==> src/rtl/credit_07_step1_if.sv <==
// Handshake bundles for credit_07_step1: a valid/ready stream and a
// latency-2 memory read port.

interface axis_if #(
   parameter int W = 8
) ();
   logic [W-1:0] tdata;
   logic         tvalid;
   logic         tlast;
   logic         tready;

   modport master (output tdata, output tvalid, output tlast, input  tready);
   modport slave  (input  tdata, input  tvalid, input  tlast, output tready);
endinterface

interface ram_rd_if ();
   logic        read;
   logic [7:0]  addr;
   logic [15:0] data;
   logic        data_we;

   modport master (output read, output addr, input  data, input  data_we);
   modport slave  (input  read, input  addr, output data, output data_we);
endinterface

==> src/rtl/credit_07_step1.sv <==


module cr_fifo4 #(
   parameter int W = 16
) (
   input  logic         clk,
   input  logic         reset_p,
   input  logic         push,
   input  logic [W-1:0] din,
   input  logic         pop,
   output logic [W-1:0] head,
   output logic         empty,
   output logic         full
);
   logic [W-1:0] mem [4];
   logic [1:0]   wr_ptr;
   logic [1:0]   rd_ptr;
   logic [2:0]   count;
   logic         do_wr;
   logic         do_rd;

   assign do_wr = push & ~full;
   assign do_rd = pop & ~empty;

   always_ff @(posedge clk) begin
      if (do_wr) mem[wr_ptr] <= din;
   end

   // NOTE: sequential state uses non-blocking assignments so every flop samples pre-edge values.
   always_ff @(posedge clk) begin
      if (reset_p) begin
         wr_ptr <= '0;
         rd_ptr <= '0;
         count  <= '0;
      end else begin
         if (do_wr) wr_ptr <= wr_ptr + 2'd1;
         if (do_rd) rd_ptr <= rd_ptr + 2'd1;
         count <= count + 3'(do_wr) - 3'(do_rd);
      end
   end

   assign head  = mem[rd_ptr];
   assign empty = (count == 3'd0);
   assign full  = (count == 3'd4);
endmodule

module credit_07_step1 (
   input  logic     clk,
   input  logic     reset_p,
   axis_if.slave    stream_addr,
   ram_rd_if.master ram0_rd,
   ram_rd_if.master ram1_rd,
   axis_if.master   stream_data
);
   logic [2:0]  credit0;
   logic [2:0]  credit1;
   logic [1:0]  ign_cnt;
   logic        rd_ok;
   logic        accept;
   logic        issue1;
   logic        w4_push;
   logic        w4_empty;
   logic        w4_full;
   logic [15:0] w4_head;
   logic        out_push;
   logic        out_pop;
   logic        out_empty;
   logic        out_full;
   logic [15:0] out_head;
   logic        fifo_w4_overflow;
   logic        fifo_out_overfow;

   // Returns of reads issued before a reset land in the first two cycles after release.
   assign rd_ok = (ign_cnt == 2'd0);

   assign stream_addr.tready = ~reset_p & (credit0 != 3'd0);
   assign accept             = stream_addr.tvalid & stream_addr.tready;
   assign ram0_rd.read       = accept;
   assign ram0_rd.addr       = stream_addr.tdata;
   assign w4_push            = ram0_rd.data_we & rd_ok;

   assign issue1       = ~reset_p & ~w4_empty & (credit1 != 3'd0);
   assign ram1_rd.read = issue1;
   assign ram1_rd.addr = w4_head[7:0];
   assign out_push     = ram1_rd.data_we & rd_ok;

   assign stream_data.tvalid = ~reset_p & ~out_empty;
   assign stream_data.tdata  = out_head;
   assign stream_data.tlast  = 1'b0;
   assign out_pop            = stream_data.tvalid & stream_data.tready;

   cr_fifo4 #(.W(16)) u_fifo_w4 (
      .clk     (clk),
      .reset_p (reset_p),
      .push    (w4_push),
      .din     (ram0_rd.data),
      .pop     (issue1),
      .head    (w4_head),
      .empty   (w4_empty),
      .full    (w4_full)
   );

   cr_fifo4 #(.W(16)) u_fifo_out (
      .clk     (clk),
      .reset_p (reset_p),
      .push    (out_push),
      .din     (ram1_rd.data),
      .pop     (out_pop),
      .head    (out_head),
      .empty   (out_empty),
      .full    (out_full)
   );

   // Each credit covers one slot of the downstream FIFO plus its read in flight.
   always_ff @(posedge clk) begin
      if (reset_p) begin
         credit0          <= 3'd4;
         credit1          <= 3'd4;
         ign_cnt          <= 2'd2;
         fifo_w4_overflow <= 1'b0;
         fifo_out_overfow <= 1'b0;
      end else begin
         credit0 <= credit0 - 3'(accept) + 3'(issue1);
         credit1 <= credit1 - 3'(issue1) + 3'(out_pop);
         if (ign_cnt != 2'd0)      ign_cnt          <= ign_cnt - 2'd1;
         if (w4_push & w4_full)    fifo_w4_overflow <= 1'b1;
         if (out_push & out_full)  fifo_out_overfow <= 1'b1;
      end
   end

`ifdef CREDIT_07_STEP1_ASSERT_EN
   logic [1:0] r0_pend;
   logic [1:0] r1_pend;

   always_ff @(posedge clk) begin
      if (reset_p) begin
         r0_pend <= '0;
         r1_pend <= '0;
      end else begin
         r0_pend <= {r0_pend[0], accept};
         r1_pend <= {r1_pend[0], issue1};
         assert (!(w4_push && w4_full))   else $error("fifo_w4 overflow");
         assert (!(out_push && out_full)) else $error("fifo_out overflow");
         assert (credit0 <= 3'd4 && credit1 <= 3'd4) else $error("credit above 4");
         assert (!(accept && credit0 == 3'd0) && !(issue1 && credit1 == 3'd0))
            else $error("credit below 0");
         assert (!(w4_push && !r0_pend[1]))  else $error("ram0 data_we without read");
         assert (!(out_push && !r1_pend[1])) else $error("ram1 data_we without read");
      end
   end
`endif
endmodule

==> src/flat_wrapper.sv <==
// flat-port wrapper written by rule: the top's interface ports become plain ports
module credit_07_step1_flat 
  (clk, reset_p, stream_addr_tdata, stream_addr_tvalid, stream_addr_tlast, stream_addr_tready, ram0_rd_read, ram0_rd_addr, ram0_rd_data, ram0_rd_data_we, ram1_rd_read, ram1_rd_addr, ram1_rd_data, ram1_rd_data_we, stream_data_tdata, stream_data_tvalid, stream_data_tlast, stream_data_tready);
  axis_if #(.W(8)) stream_addr_i ();
  ram_rd_if ram0_rd_i ();
  ram_rd_if ram1_rd_i ();
  axis_if #(.W(16)) stream_data_i ();
  input  logic clk;
  input  logic reset_p;
  input wire logic [$bits(stream_addr_i.tdata)-1:0] stream_addr_tdata;
  input wire logic [$bits(stream_addr_i.tvalid)-1:0] stream_addr_tvalid;
  input wire logic [$bits(stream_addr_i.tlast)-1:0] stream_addr_tlast;
  output wire logic [$bits(stream_addr_i.tready)-1:0] stream_addr_tready;
  output wire logic [$bits(ram0_rd_i.read)-1:0] ram0_rd_read;
  output wire logic [$bits(ram0_rd_i.addr)-1:0] ram0_rd_addr;
  input wire logic [$bits(ram0_rd_i.data)-1:0] ram0_rd_data;
  input wire logic [$bits(ram0_rd_i.data_we)-1:0] ram0_rd_data_we;
  output wire logic [$bits(ram1_rd_i.read)-1:0] ram1_rd_read;
  output wire logic [$bits(ram1_rd_i.addr)-1:0] ram1_rd_addr;
  input wire logic [$bits(ram1_rd_i.data)-1:0] ram1_rd_data;
  input wire logic [$bits(ram1_rd_i.data_we)-1:0] ram1_rd_data_we;
  output wire logic [$bits(stream_data_i.tdata)-1:0] stream_data_tdata;
  output wire logic [$bits(stream_data_i.tvalid)-1:0] stream_data_tvalid;
  output wire logic [$bits(stream_data_i.tlast)-1:0] stream_data_tlast;
  input wire logic [$bits(stream_data_i.tready)-1:0] stream_data_tready;
  assign stream_addr_i.tdata = stream_addr_tdata;
  assign stream_addr_i.tvalid = stream_addr_tvalid;
  assign stream_addr_i.tlast = stream_addr_tlast;
  assign stream_addr_tready = stream_addr_i.tready;
  assign ram0_rd_read = ram0_rd_i.read;
  assign ram0_rd_addr = ram0_rd_i.addr;
  assign ram0_rd_i.data = ram0_rd_data;
  assign ram0_rd_i.data_we = ram0_rd_data_we;
  assign ram1_rd_read = ram1_rd_i.read;
  assign ram1_rd_addr = ram1_rd_i.addr;
  assign ram1_rd_i.data = ram1_rd_data;
  assign ram1_rd_i.data_we = ram1_rd_data_we;
  assign stream_data_tdata = stream_data_i.tdata;
  assign stream_data_tvalid = stream_data_i.tvalid;
  assign stream_data_tlast = stream_data_i.tlast;
  assign stream_data_i.tready = stream_data_tready;
  credit_07_step1 u_core (.clk(clk), .reset_p(reset_p), .stream_addr(stream_addr_i), .ram0_rd(ram0_rd_i), .ram1_rd(ram1_rd_i), .stream_data(stream_data_i));
endmodule
==> config.mk <==
export PLATFORM = asap7
export DESIGN_NAME = credit_07_step1_flat
export DESIGN_NICKNAME = d
export VERILOG_FILES = /design/src/rtl/credit_07_step1_if.sv /design/src/rtl/credit_07_step1.sv /design/src/flat_wrapper.sv
export SDC_FILE = /design/constraint.sdc
export NUM_CORES = 1
export LEC_CHECK = 0
export ABC_AREA = 1
export ABC_CLOCK_PERIOD_IN_PS = 1420
export BUFFER_PORTS_ARGS = -buffer_cell BUFx2_ASAP7_75t_R
export CORE_ASPECT_RATIO = 0.8
export CORE_UTILIZATION = 34
export CORNER = WC
export CTS_BUF_LIST = BUFx4_ASAP7_75t_R BUFx8_ASAP7_75t_R
export DETAILED_ROUTE_END_ITERATION = 10
export HOLD_SLACK_MARGIN = 2.0
export PLACE_DENSITY_LB_ADDON = 0.12
export SETUP_SLACK_MARGIN = 10.0
export SYNTH_ARGS = -nofsm -noshare
export SYNTH_HDL_FRONTEND = slang
export SYNTH_SLANG_ARGS = --single-unit
==> constraint.sdc <==
# times in ps, capacitances in fF
create_clock -name clk -period 1420 [get_ports clk]
set_input_delay 426 -clock clk [delete_from_list [all_inputs] [get_ports clk]]
set_output_delay 426 -clock clk [all_outputs]
set_load 0.5 [all_outputs]
==> results of run 1 <==
registers in the layout (all words and copies together), names as in the netlist, named ones only:
| name | flops |
|---|---|
| u_core.u_fifo_w4.wr_ptr | 2 |
| u_core.ign_cnt | 2 |
| u_core.u_fifo_w4.mem | 32 |
| u_core.credit1 | 3 |
| u_core.credit0 | 3 |
| u_core.u_fifo_out.rd_ptr | 2 |
| u_core.u_fifo_out.count | 3 |
| u_core.u_fifo_w4.rd_ptr | 2 |
| u_core.u_fifo_out.wr_ptr | 2 |
| u_core.u_fifo_out.mem | 64 |
| u_core.u_fifo_w4.count | 3 |
worst paths after layout:
path	startpoint	endpoint	slack, ps
setup / recovery	reset_p	ram1_rd_read	248
hold / removal	u_core.u_fifo_out.mem[3][12]	u_core.u_fifo_out.mem[3][12]	75
setup reg to reg	u_core.u_fifo_out.count[1]	u_core.u_fifo_out.mem[2][10]	868
hold reg to reg	u_core.u_fifo_out.mem[3][12]	u_core.u_fifo_out.mem[3][12]	75
Yosys cell counts, drive strengths merged:
cell type  count  area (sq um)
INV           29         1.283
AO21         101         8.835
BUF           40         4.228
FA             4        0.8165
NOR2          28         3.091
AND2           2        0.1750
OA21           6        0.6124
TIELO          1       0.04374
NAND3         12         1.925
OAI21        108         12.60
AOI21          7        0.8165
NAND2        137         12.51
AND3           9        0.7873
XOR2           5        0.8019
DFFHQN       122         35.58
power by group:
part | switching [uW] | total, uW | internal (uW)
sequential | 24.1 | 154 | 129
clock | 30.1 | 74.4 | 44.2
combinational | 44.2 | 98.4 | 53.5
worst register-to-register path, stage by stage, from the launching register on:
cell	delay [ps]
DFFHQNx1_ASAP7_75t_R	121
NAND2x2_ASAP7_75t_R	43
NOR2x2_ASAP7_75t_R	25
NOR2x2_ASAP7_75t_R	37
AND3x1_ASAP7_75t_R	94
BUFx2_ASAP7_75t_R	138
NAND2x1_ASAP7_75t_R	45
OAI21x1_ASAP7_75t_R	19
metrics by stage:
| step | power [uW] | instance area, sq um | util | hold WS [ps] |
|---|---|---|---|---|
| after floorplan | 233.7 | 84.10 | - | 72.52 |
| after global placement | 255.0 | 87.32 | 0.3613 | 74.71 |
| after detailed placement | 256.7 | 87.32 | 0.3613 | 75.49 |
| after CTS | 330.2 | 91.87 | 0.3802 | 75.69 |
| after global routing | 340.1 | 91.87 | 0.3802 | 76.33 |
| final | 326.4 | 91.87 | 0.3802 | 75.23 |
placed cells by master, fill, tap and decap left out, drive strengths merged, types with 6 or more instances in the layout:
cell | netlist | layout
NAND2 | 137 | 137
NAND3 | 12 | 12
OAI21 | 108 | 108
AND3 | 9 | 9
BUF | 40 | 86
DFFHQN | 122 | 122
AO21 | 101 | 101
NOR2 | 28 | 28
AOI21 | 7 | 7
OA21 | 6 | 6
INV | 29 | 36
kinds of logic after synthesis:
kind of cell	count (synthesis)	synth area share
AO/OA/AOI/OAI	222	0.2718
XOR/XNOR	5	0.009535
buffers and inverters	69	0.06553
flip-flops	122	0.4230
other	1	0.0005201
adder cells (fa/ha/maj)	4	0.009709
AND/OR/NAND/NOR	188	0.2198
cell type report:
| type | instances | area [sq um] | area share |
|---|---|---|---|
| multi-input combinational | 419 | 42.97 | 0.4677 |
| tap | 102 | 2.974 | 0.03238 |
| clock buffer | 25 | 4.082 | 0.04444 |
| sequential | 122 | 35.59 | 0.3874 |
| inverter | 29 | 1.298 | 0.01412 |
| clock inverter | 7 | 0.4666 | 0.005079 |
| timing repair buffer | 61 | 4.447 | 0.04841 |
| tie | 1 | 0.04374 | 0.0004761 |
routing by layer:
layer,vias up,GRT usage,wire length (um)
M1,2088,-,-
M2,2777,0.1376,657
M3,145,0.1124,683
M4,59,0.02226,83
M5,2,0.02315,57
M6,0,0.0001992,0
M7,-,0,0
==> out/qor.txt, run 1 <==
PLACE
---------------------------------------------------------------------------------
Number of input and output port buffers inserted                               57
Placed cell count                                                             734
Global placement routability congestion                                    0.5138
Worst slack at placement                                                 241.2 ps
Final HPWL DP                                                             1028 um

FINISH
---------------------------------------------------------------------------------
Final Non-Filler Cells                                                        766
Nets@finish                                                                   702
Filler cell count in the final layout                                        1193
Relative area change from synthesis to final layout                        9.241%
Number of antenna diodes                                                        0
Fraction of layout instances using a drive strength above 1                0.1943

CTS
---------------------------------------------------------------------------------
Number of hold-repair buffers added at the cts stage                            0
Number of H-tree levels                                                         4
Setup Fix Bufs, Post-CTS                                                        0
Cells resized by post-CTS repair                                                0
Source-to-sink clock delay at the later pin of the worst-skew pair         116 ps
Root Driver                                                          BUFx4_ASAP7_75t_R
Clk pin slew, worst setup/hold paths                                        24 ps
Buffer depth of the longest clock path                                          2
Total clock sinks                                                             122
TritonCTS clock tree                                                        built
TritonCTS buffer count                                                         17

RUN STATUS
---------------------------------------------------------------------------------
Run status                                                           finished clean

CRITICAL PATH
---------------------------------------------------------------------------------
Maximum single-stage delay on the critical path                             95 ps
Critical path's most frequent cell                                   BUFx2_ASAP7_75t_R
Largest delay share family, worst path                               buffers and inverters
Cell with the biggest individual delay on the critical path          INVx2_ASAP7_75t_R
Total stage count of the critical path                                          5
Largest fanout on the critical path                                            17
Startpoint type of the worst setup path                              primary input
Worst path buffer plus inverter count                                           3
WP data required                                                           994 ps
Endpoint type of the worst setup path                                  output pin
Sequence of cells on the critical path                               BUFx2, INVx2, OAI21x1, NOR2x2, BUFx2
Worst setup path category                                                  in2out
Arr. time, crit path                                                       746 ps
Cell depth of the worst flop-to-flop path                                       7

FLOORPLAN
---------------------------------------------------------------------------------
Initial core utilization                                                   0.3480
Vertical die dimension                                                   16.07 um
Floorplan row count                                                            51
Core footprint                                                        241.7 sq um
Boundary pin count                                                             84
Die Outline Area                                                      314.6 sq um
X dimension of the die                                                   19.58 um

STA
---------------------------------------------------------------------------------
Transition time at the pin with the least slew margin                    231.8 ps
Final Cycle Share                                                          0.8256
Slew Limit Fails                                                                0
Post-route clock skew                                                    9.240 ps
Maximum clock rate                                                     0.8530 GHz
Hold Vio Cnt, Final                                                             0
RSZ-0062 raised after global routing                                        false
Final-report setup violation count                                              0
Slew HR                                                                    0.2758
Final critical-path required period                                       1172 ps
Final setup TNS                                                              0 ps
Setup ws final                                                           247.7 ps

DRT
---------------------------------------------------------------------------------
Drt initial violations                                                         58
Via Count                                                                    5071
Average routed wire per standard cell                                    1.935 um
Drt via density                                                             6.620
Total detailed-routing wirelength                                         1482 um
Post-route antenna net violation count                                          0
Residual DRC count                                                              0
DR pass1 iterations                                                             4

SYNTHESIS
---------------------------------------------------------------------------------
Synth Register Bits                                                           122
Yosys Warn Count                                                                1
Synth Instances                                                               611
Number of library cell types mapped by synthesis                               21
Sequential element share of the synthesized area                           0.4230
Syn Nets                                                                      662
Synthesized area per cell                                            0.1376 sq um
Post-synthesis instance area                                          84.10 sq um

POWER
---------------------------------------------------------------------------------
Worst IR Drop VDD                                                       0.7196 mV
Power per unit of standard cell area                                 3553 nW/um^2
Leakage power total                                                      1.036 uW

HOLD PATH
---------------------------------------------------------------------------------
Class of the tightest hold or removal check                               reg2reg
Number of cells traversed by the worst hold path                                1

GRT
---------------------------------------------------------------------------------
Global-route wire length before repair                                    2418 um
Via count of the first global-routing pass                                   5037
Grt total ovfl                                                                  0
Maximum number of pins on one net before global-route repair                   34
Total GRT Usage                                                           0.06018

FLOW RUN
---------------------------------------------------------------------------------
Number of max-cap violations                                                    0

Note: power is estimated with default switching activity, not from simulation.
==> inputs of run 2 (changes only) <==
--- a/config.mk
+++ b/config.mk
@@ -6,7 +6,7 @@
 export NUM_CORES = 1
 export LEC_CHECK = 0
 export ABC_AREA = 1
-export ABC_CLOCK_PERIOD_IN_PS = 1420
+export ABC_CLOCK_PERIOD_IN_PS = 1160
 export BUFFER_PORTS_ARGS = -buffer_cell BUFx2_ASAP7_75t_R
 export CORE_ASPECT_RATIO = 0.8
 export CORE_UTILIZATION = 34
==> constraint.sdc (replaced) <==
# times in ps, capacitances in fF
create_clock -name clk -period 1160 [get_ports clk]
set_input_delay 348 -clock clk [delete_from_list [all_inputs] [get_ports clk]]
set_output_delay 348 -clock clk [all_outputs]
set_load 0.5 [all_outputs]
==> run 2 against run 1 <==
Net effect:
- setup slack worse by 75 ps
- sequential share of layout area shrank 0.15 points
- non-clock buffer count rose by 1
- final area grew 0.38%
- flip-flop and latch count did not move
- first-iteration DRC count is 19% lower
- register-to-register slack worse by 290 ps
- critical path depth unchanged
- combinational power up 22%
- total power rose by 22%
==> out/qor.txt, run 2 (synthesis gave the netlist of run 1 again) <==
POWER
---------------------------------------------------------------------------------
Switching part of the total power                                          0.3222   was 0.3016
Sw Pwr                                                                   128.1 uW   was 98.44 uW
Proportion of power drawn by combinational gates                            0.303   was 0.301
Internal power component                                                 268.4 uW   was 227.0 uW
Leakage power total                                                      1.035 uW   was 1.036 uW
Sequential fraction of design power                                         0.472   was 0.471
Power per unit of standard cell area                                 4310 nW/um^2   was 3553 nW/um^2
Clk pwr share                                                               0.225   was 0.228
Worst IR Drop VDD                                                       0.8299 mV   was 0.7196 mV

CRITICAL PATH
---------------------------------------------------------------------------------
Largest delay share family, worst path                               buffers and inverters   unchanged
Sequence of cells on the critical path                               BUFx2, INVx2, OAI21x1, NOR2x2, BUFx2   unchanged
Worst setup path category                                                  in2out   unchanged
Arr. time, crit path                                                       639 ps   was 746 ps
Startpoint type of the worst setup path                              primary input   unchanged
Critical path's most frequent cell                                   BUFx2_ASAP7_75t_R   unchanged
Register-to-register setup slack                                           575 ps   was 868 ps
Cell depth of the worst flop-to-flop path                                       7   unchanged
Terminus of the critical flop-to-flop path                           u_core.u_fifo_out.mem[0][11]   was u_core.u_fifo_out.mem[2][10]
Cell with the biggest individual delay on the critical path          INVx2_ASAP7_75t_R   unchanged
Maximum single-stage delay on the critical path                             79 ps   was 95 ps
Launch instance of the worst register-to-register path               u_core.u_fifo_out.count[1]   unchanged
Worst path buffer plus inverter count                                           3   unchanged
WP data required                                                           812 ps   was 994 ps
Largest fanout on the critical path                                            14   was 17
Endpoint type of the worst setup path                                  output pin   unchanged

CTS
---------------------------------------------------------------------------------
TritonCTS buffer count                                                         17   unchanged
Total clock sinks                                                             122   unchanged
Buffer depth of the longest clock path                                          2   unchanged
Root Driver                                                          BUFx4_ASAP7_75t_R   unchanged
Number of hold-repair buffers added at the cts stage                            0   unchanged
TritonCTS clock tree                                                        built   unchanged
Number of H-tree levels                                                         4   unchanged
Setup Fix Bufs, Post-CTS                                                        0   unchanged
Source-to-sink clock delay at the later pin of the worst-skew pair         113 ps   was 116 ps
Cells resized by post-CTS repair                                                0   unchanged
Clk pin slew, worst setup/hold paths                                        25 ps   was 24 ps

FINISH
---------------------------------------------------------------------------------
Registers with the most flip-flops                                   u_core.u_fifo_out.mem: 64 flops, u_core.u_fifo_w4.mem: 32 flops   unchanged
Layout Cell Area excl Fill                                            92.22 sq um   was 91.87 sq um
Number of antenna diodes                                                        0   unchanged
Nets@finish                                                                   703   was 702
Commonest cells after routing, fill and taps aside                   NAND2x1_ASAP7_75t_R, DFFHQNx1_ASAP7_75t_R, OAI21x1_ASAP7_75t_R   unchanged
Filler cell count in the final layout                                        1170   was 1193
Fraction of layout instances using a drive strength above 1                0.1955   was 0.1943
Top reg by flops                                                     u_core.u_fifo_out.mem   unchanged
Area of the multi-input gates                                         42.97 sq um   unchanged
Relative area change from synthesis to final layout                        9.657%   was 9.241%
Sequential standard cell area                                         35.59 sq um   unchanged
Most common cell after layout, fill and taps aside                   NAND2x1_ASAP7_75t_R   unchanged
Number of flip-flops under the largest register name                           64   unchanged

GRT
---------------------------------------------------------------------------------
Grt total ovfl                                                                  0   unchanged
Global-route wire length before repair                                    2427 um   was 2418 um
Via count of the first global-routing pass                                   5035   was 5037
Total GRT Usage                                                           0.06035   was 0.06018
Maximum number of pins on one net before global-route repair                   34   unchanged

STA
---------------------------------------------------------------------------------
Hold Vio Cnt, Final                                                             0   unchanged
Slew Limit Fails                                                                0   unchanged
Post-route clock skew                                                    7.153 ps   was 9.240 ps
Transition time at the pin with the least slew margin                    243.2 ps   was 231.8 ps
Maximum clock rate                                                      1.013 GHz
Slew HR                                                                    0.2399   was 0.2758
Final critical-path required period                                      987.1 ps
Final Cycle Share                                                          0.8509
Final-report setup violation count                                              0   unchanged
Final setup TNS                                                              0 ps   unchanged
RSZ-0062 raised after global routing                                        false   unchanged

FLOW RUN
---------------------------------------------------------------------------------
Number of max-cap violations                                                    0   unchanged

DRT
---------------------------------------------------------------------------------
Via Count                                                                    4982   was 5071
DR pass1 iterations                                                             3   was 4
Total detailed-routing wirelength                                         1480 um   was 1482 um
Residual DRC count                                                              0   unchanged
Post-route antenna net violation count                                          0   unchanged
Average routed wire per standard cell                                    1.930 um   was 1.935 um
Drt via density                                                             6.495   was 6.620
Drt initial violations                                                         47   was 58

HOLD PATH
---------------------------------------------------------------------------------
Class of the tightest hold or removal check                               reg2reg   unchanged
HP Start                                                             u_core.u_fifo_w4.mem[3][7]   was u_core.u_fifo_out.mem[3][12]
Number of cells traversed by the worst hold path                                1   unchanged
Hold-critical path endpoint                                          u_core.u_fifo_w4.mem[3][7]   was u_core.u_fifo_out.mem[3][12]

PLACE
---------------------------------------------------------------------------------
Final HPWL DP                                                             1033 um   was 1028 um
Area after DPL                                                        87.39 sq um   was 87.32 sq um
Number of input and output port buffers inserted                               57   unchanged
Global placement routability congestion                                    0.5253   was 0.5138

FLOORPLAN
---------------------------------------------------------------------------------
Floorplan row count                                                            51   unchanged
Vertical die dimension                                                   16.07 um   unchanged
X dimension of the die                                                   19.58 um   unchanged
Core footprint                                                        241.7 sq um   unchanged
Boundary pin count                                                             84   unchanged
Die Outline Area                                                      314.6 sq um   unchanged
Initial core utilization                                                   0.3480   unchanged

RUN STATUS
---------------------------------------------------------------------------------
Run status                                                           finished clean   unchanged

run 2: power by group through the flow:
stage / Clock (uW) / Combinational [uW] / Sequential [uW]
after floorplan: 0 / 99.7 / 186
after global placement: 0 / 121 / 191
after detailed placement: 0 / 122 / 192
after CTS: 91.5 / 122 / 188
after global routing: 95.2 / 128 / 190
final: 89.6 / 120 / 188
run 2: area by class of cell:
class                           count  area share
Multi-Input combinational cell    419      0.4659
Sequential cell                   122      0.3859
Timing Repair Buffer               62     0.04901
Clock buffer                       18     0.03257
Tap cell                          102     0.03225
Clock inverter                     14     0.01976
Inverter                           29     0.01407
Tie cell                            1   0.0004743
run 2: worst max path at each step:
stage                   end  slack, ps  startpoint  cells after the start
2_1_floorplan  ram1_rd_read        351     reset_p                      3
3_3_place_gp   ram1_rd_read        164     reset_p                      5
3_5_place_dp   ram1_rd_read        166     reset_p                      5
4_1_cts        ram1_rd_read        166     reset_p                      5
5_1_grt        ram1_rd_read        149     reset_p                      5
6_report       ram1_rd_read        173     reset_p                      5
run 2: worst reg2reg max path, stage by stage (launching register included):
cell	delay (ps)
DFFHQNx1_ASAP7_75t_R	121
NAND2x2_ASAP7_75t_R	43
NOR2x2_ASAP7_75t_R	25
NOR2x2_ASAP7_75t_R	37
AND3x1_ASAP7_75t_R	134
BUFx2_ASAP7_75t_R	139
NAND2x1_ASAP7_75t_R	40
OAI21x1_ASAP7_75t_R	18
run 2: per-layer routing:
metal	global-route usage	vias to the layer above	routed length [um]
M1	-	2090	-
M2	0.1402	2704	660
M3	0.1150	125	700
M4	0.02189	61	70
M5	0.01824	2	48
M6	0.0001992	0	0
M7	0	-	0
run 2: per-stage QoR:
stage / setup WS, ps / total power [uW] / cells / utilization / hold WS [ps]
CTS: 165.5 / 401.9 / 767 / 0.3816 / 75.61
finish: 172.9 / 397.5 / 767 / 0.3816 / 74.77
floorplan: 351.5 / 285.8 / 611 / - / 72.52
global placement: 163.8 / 311.9 / 735 / 0.3616 / 74.66
global route: 148.6 / 413.7 / 767 / 0.3816 / 76.47
detailed placement: 165.7 / 314.0 / 735 / 0.3616 / 75.45
==> inputs of run 3 (changes only) <==
--- a/config.mk
+++ b/config.mk
@@ -6,7 +6,7 @@
 export NUM_CORES = 1
 export LEC_CHECK = 0
 export ABC_AREA = 1
-export ABC_CLOCK_PERIOD_IN_PS = 1160
+export ABC_CLOCK_PERIOD_IN_PS = 990
 export BUFFER_PORTS_ARGS = -buffer_cell BUFx2_ASAP7_75t_R
 export CORE_ASPECT_RATIO = 0.8
 export CORE_UTILIZATION = 34
==> constraint.sdc (replaced) <==
# times in ps, capacitances in fF
create_clock -name clk -period 990 [get_ports clk]
set_input_delay 297 -clock clk [delete_from_list [all_inputs] [get_ports clk]]
set_output_delay 297 -clock clk [all_outputs]
set_load 0.5 [all_outputs]
==> run 3 against run 2 <==
Net effect:
- worst hold slack gained 0.28 ps
- flip-flop and latch count is the same
- clock power grew 19%
- routed wire length shrank 0.20%
- sequential power grew 16%
- clock skew shrank 0.67 ps
- die area is the same
==> out/qor.txt, run 3 (synthesis gave the netlist of run 1 again) <==
RUN STATUS
---------------------------------------------------------------------------------
Run status                                                           finished clean   unchanged

HOLD PATH
---------------------------------------------------------------------------------
Number of cells traversed by the worst hold path                                1   unchanged
HP Start                                                             u_core.u_fifo_w4.mem[3][7]   unchanged
Hold-critical path endpoint                                          u_core.u_fifo_w4.mem[3][7]   unchanged
Class of the tightest hold or removal check                               reg2reg   unchanged

STA
---------------------------------------------------------------------------------
Final setup TNS                                                              0 ps   unchanged
Final critical-path required period                                      887.2 ps
Hold Vio Cnt, Final                                                             0   unchanged
Final-report setup violation count                                              0   unchanged
Post-route clock skew                                                    6.482 ps   was 7.153 ps
Final Cycle Share                                                          0.8962
Slew Limit Fails                                                                0   unchanged
RSZ-0062 raised after global routing                                        false   unchanged
Maximum clock rate                                                      1.127 GHz
Transition time at the pin with the least slew margin                    234.9 ps   was 243.2 ps
Slew HR                                                                    0.2658   was 0.2399
Setup ws final                                                           102.8 ps   was 172.9 ps

DRT
---------------------------------------------------------------------------------
Drt initial violations                                                         51   was 47
DR pass1 iterations                                                             3   unchanged
Residual DRC count                                                              0   unchanged
Average routed wire per standard cell                                    1.923 um   was 1.930 um
Via Count                                                                    5047   was 4982
Post-route antenna net violation count                                          0   unchanged
Drt via density                                                             6.572   was 6.495
Total detailed-routing wirelength                                         1477 um   was 1480 um

CTS
---------------------------------------------------------------------------------
Setup Fix Bufs, Post-CTS                                                        0   unchanged
TritonCTS clock tree                                                        built   unchanged
Source-to-sink clock delay at the later pin of the worst-skew pair         113 ps   about the same
TritonCTS buffer count                                                         17   unchanged
Number of hold-repair buffers added at the cts stage                            0   unchanged
Clk pin slew, worst setup/hold paths                                        23 ps   was 25 ps
Number of H-tree levels                                                         4   unchanged
Root Driver                                                          BUFx4_ASAP7_75t_R   unchanged
Cells resized by post-CTS repair                                                0   unchanged
Buffer depth of the longest clock path                                          2   unchanged
Total clock sinks                                                             122   unchanged

CRITICAL PATH
---------------------------------------------------------------------------------
Launch instance of the worst register-to-register path               u_core.u_fifo_out.count[1]   unchanged
Critical path's most frequent cell                                   AO21x1_ASAP7_75t_R   was BUFx2_ASAP7_75t_R
Sequence of cells on the critical path                               INVx1, AO21x1, AO21x1, NAND2x1, BUFx2   was BUFx2, INVx2, OAI21x1, NOR2x2, BUFx2
Maximum single-stage delay on the critical path                            176 ps   was 79 ps
Cell with the biggest individual delay on the critical path          DFFHQNx1_ASAP7_75t_R   was INVx2_ASAP7_75t_R
Startpoint type of the worst setup path                                  register   was primary input
Register-to-register setup slack                                           456 ps   was 575 ps
Cell depth of the worst flop-to-flop path                                       7   unchanged
WP data required                                                           693 ps   was 812 ps
Arr. time, crit path                                                       590 ps   was 639 ps
Terminus of the critical flop-to-flop path                           u_core.u_fifo_out.mem[0][4]   was u_core.u_fifo_out.mem[0][11]
Largest fanout on the critical path                                            17   was 14
Worst setup path category                                                 reg2out   was in2out
Endpoint type of the worst setup path                                  output pin   unchanged

FLOORPLAN
---------------------------------------------------------------------------------
Die Outline Area                                                      314.6 sq um   unchanged
Core footprint                                                        241.7 sq um   unchanged
Initial core utilization                                                   0.3480   unchanged
X dimension of the die                                                   19.58 um   unchanged
Floorplan row count                                                            51   unchanged
Vertical die dimension                                                   16.07 um   unchanged
Boundary pin count                                                             84   unchanged

GRT
---------------------------------------------------------------------------------
Global-route wire length before repair                                    2459 um   was 2427 um
Via count of the first global-routing pass                                   5175   was 5035
Grt total ovfl                                                                  0   unchanged
Total GRT Usage                                                           0.06137   was 0.06035
Maximum number of pins on one net before global-route repair                   33   was 34

FINISH
---------------------------------------------------------------------------------
Number of antenna diodes                                                        0   unchanged
Commonest cells after routing, fill and taps aside                   NAND2x1_ASAP7_75t_R, DFFHQNx1_ASAP7_75t_R, OAI21x1_ASAP7_75t_R   unchanged
Relative area change from synthesis to final layout                        9.449%   was 9.657%
Final Non-Filler Cells                                                        768   was 767
Registers with the most flip-flops                                   u_core.u_fifo_out.mem: 64 flops, u_core.u_fifo_w4.mem: 32 flops   unchanged
Fin util                                                                   0.3809   was 0.3816
Fraction of layout instances using a drive strength above 1                0.1967   was 0.1955
Layout Cell Area excl Fill                                            92.04 sq um   was 92.22 sq um
Number of flip-flops under the largest register name                           64   unchanged
Nets@finish                                                                   704   was 703
Most common cell after layout, fill and taps aside                   NAND2x1_ASAP7_75t_R   unchanged
Top reg by flops                                                     u_core.u_fifo_out.mem   unchanged

PLACE
---------------------------------------------------------------------------------
Placed cell count                                                             736   was 735
Number of input and output port buffers inserted                               57   unchanged
Final HPWL DP                                                             1034 um   was 1033 um
Area after DPL                                                        87.49 sq um   was 87.39 sq um
Worst slack at placement                                                 146.6 ps   was 165.7 ps
Global placement routability congestion                                    0.5284   was 0.5253

POWER
---------------------------------------------------------------------------------
Worst IR Drop VDD                                                        1.087 mV   was 0.8299 mV
Power per unit of standard cell area                                 5079 nW/um^2   was 4310 nW/um^2
Leakage power total                                                      1.040 uW   was 1.035 uW

FLOW RUN
---------------------------------------------------------------------------------
Number of max-cap violations                                                    0   unchanged

[run 3: cell types whose count changed in the layout (fill, tap and decap cells not counted), moves of 3 or more]
cell               change
INVx4_ASAP7_75t_R      -3
INVx5_ASAP7_75t_R      -3
INVx2_ASAP7_75t_R      +3
BUFx8_ASAP7_75t_R      +5
INVx6_ASAP7_75t_R      -4
[run 3: cell type report]
cell class                 count  area (sq um)
fill                        1177         149.6
multi-input combinational    419         42.97
sequential                   122         35.59
timing repair buffer          63         4.622
clock buffer                  25         4.082
tap                          102         2.974
inverter                      29         1.298
clock inverter                 7        0.4666
tie                            1       0.04374
[run 3: metrics by stage]
stage / hold slack, ps / power [uW]
4_1_cts: 75.84 / 473.1
3_5_place_dp: 75.50 / 368.0
2_1_floorplan: 72.52 / 334.7
6_report: 75.05 / 467.5
5_1_grt: 77.90 / 486.7
3_3_place_gp: 74.58 / 365.3
[run 3: worst max-delay path by stage]
stage,endpoint,slack [ps],depth (start not counted),start
final,stream_data_tdata[13],103,5,register
after global routing,stream_data_tdata[13],64,5,register
after CTS,stream_data_tdata[13],89,5,register
after detailed placement,ram1_rd_read,147,5,reset_p
after global placement,ram1_rd_read,148,5,reset_p
after floorplan,ram1_rd_read,283,3,reset_p
[run 3: power by group]
| part | leakage [uW] | switching, uW | internal (uW) |
|---|---|---|---|
| registers | 0.380 | 32.4 | 185 |
| clock network | 0.0823 | 43.2 | 63.3 |
| logic | 0.578 | 65.3 | 76.9 |
[run 3: critical path, delay by kind of cell (launching register included)]
family	cells	cell delay (ps)
simple gates	1	26
buf+inv	2	179
flops	1	176
compound gates	2	94
[run 3: routing by layer]
metal | GRT usage | vias up | wire, um
M7 | 0 | - | 0
M6 | 0.0001992 | 0 | 0
M5 | 0.02225 | 2 | 56
M4 | 0.02511 | 64 | 88
M3 | 0.1180 | 154 | 697
M2 | 0.1355 | 2735 | 634
M1 | - | 2092 | -
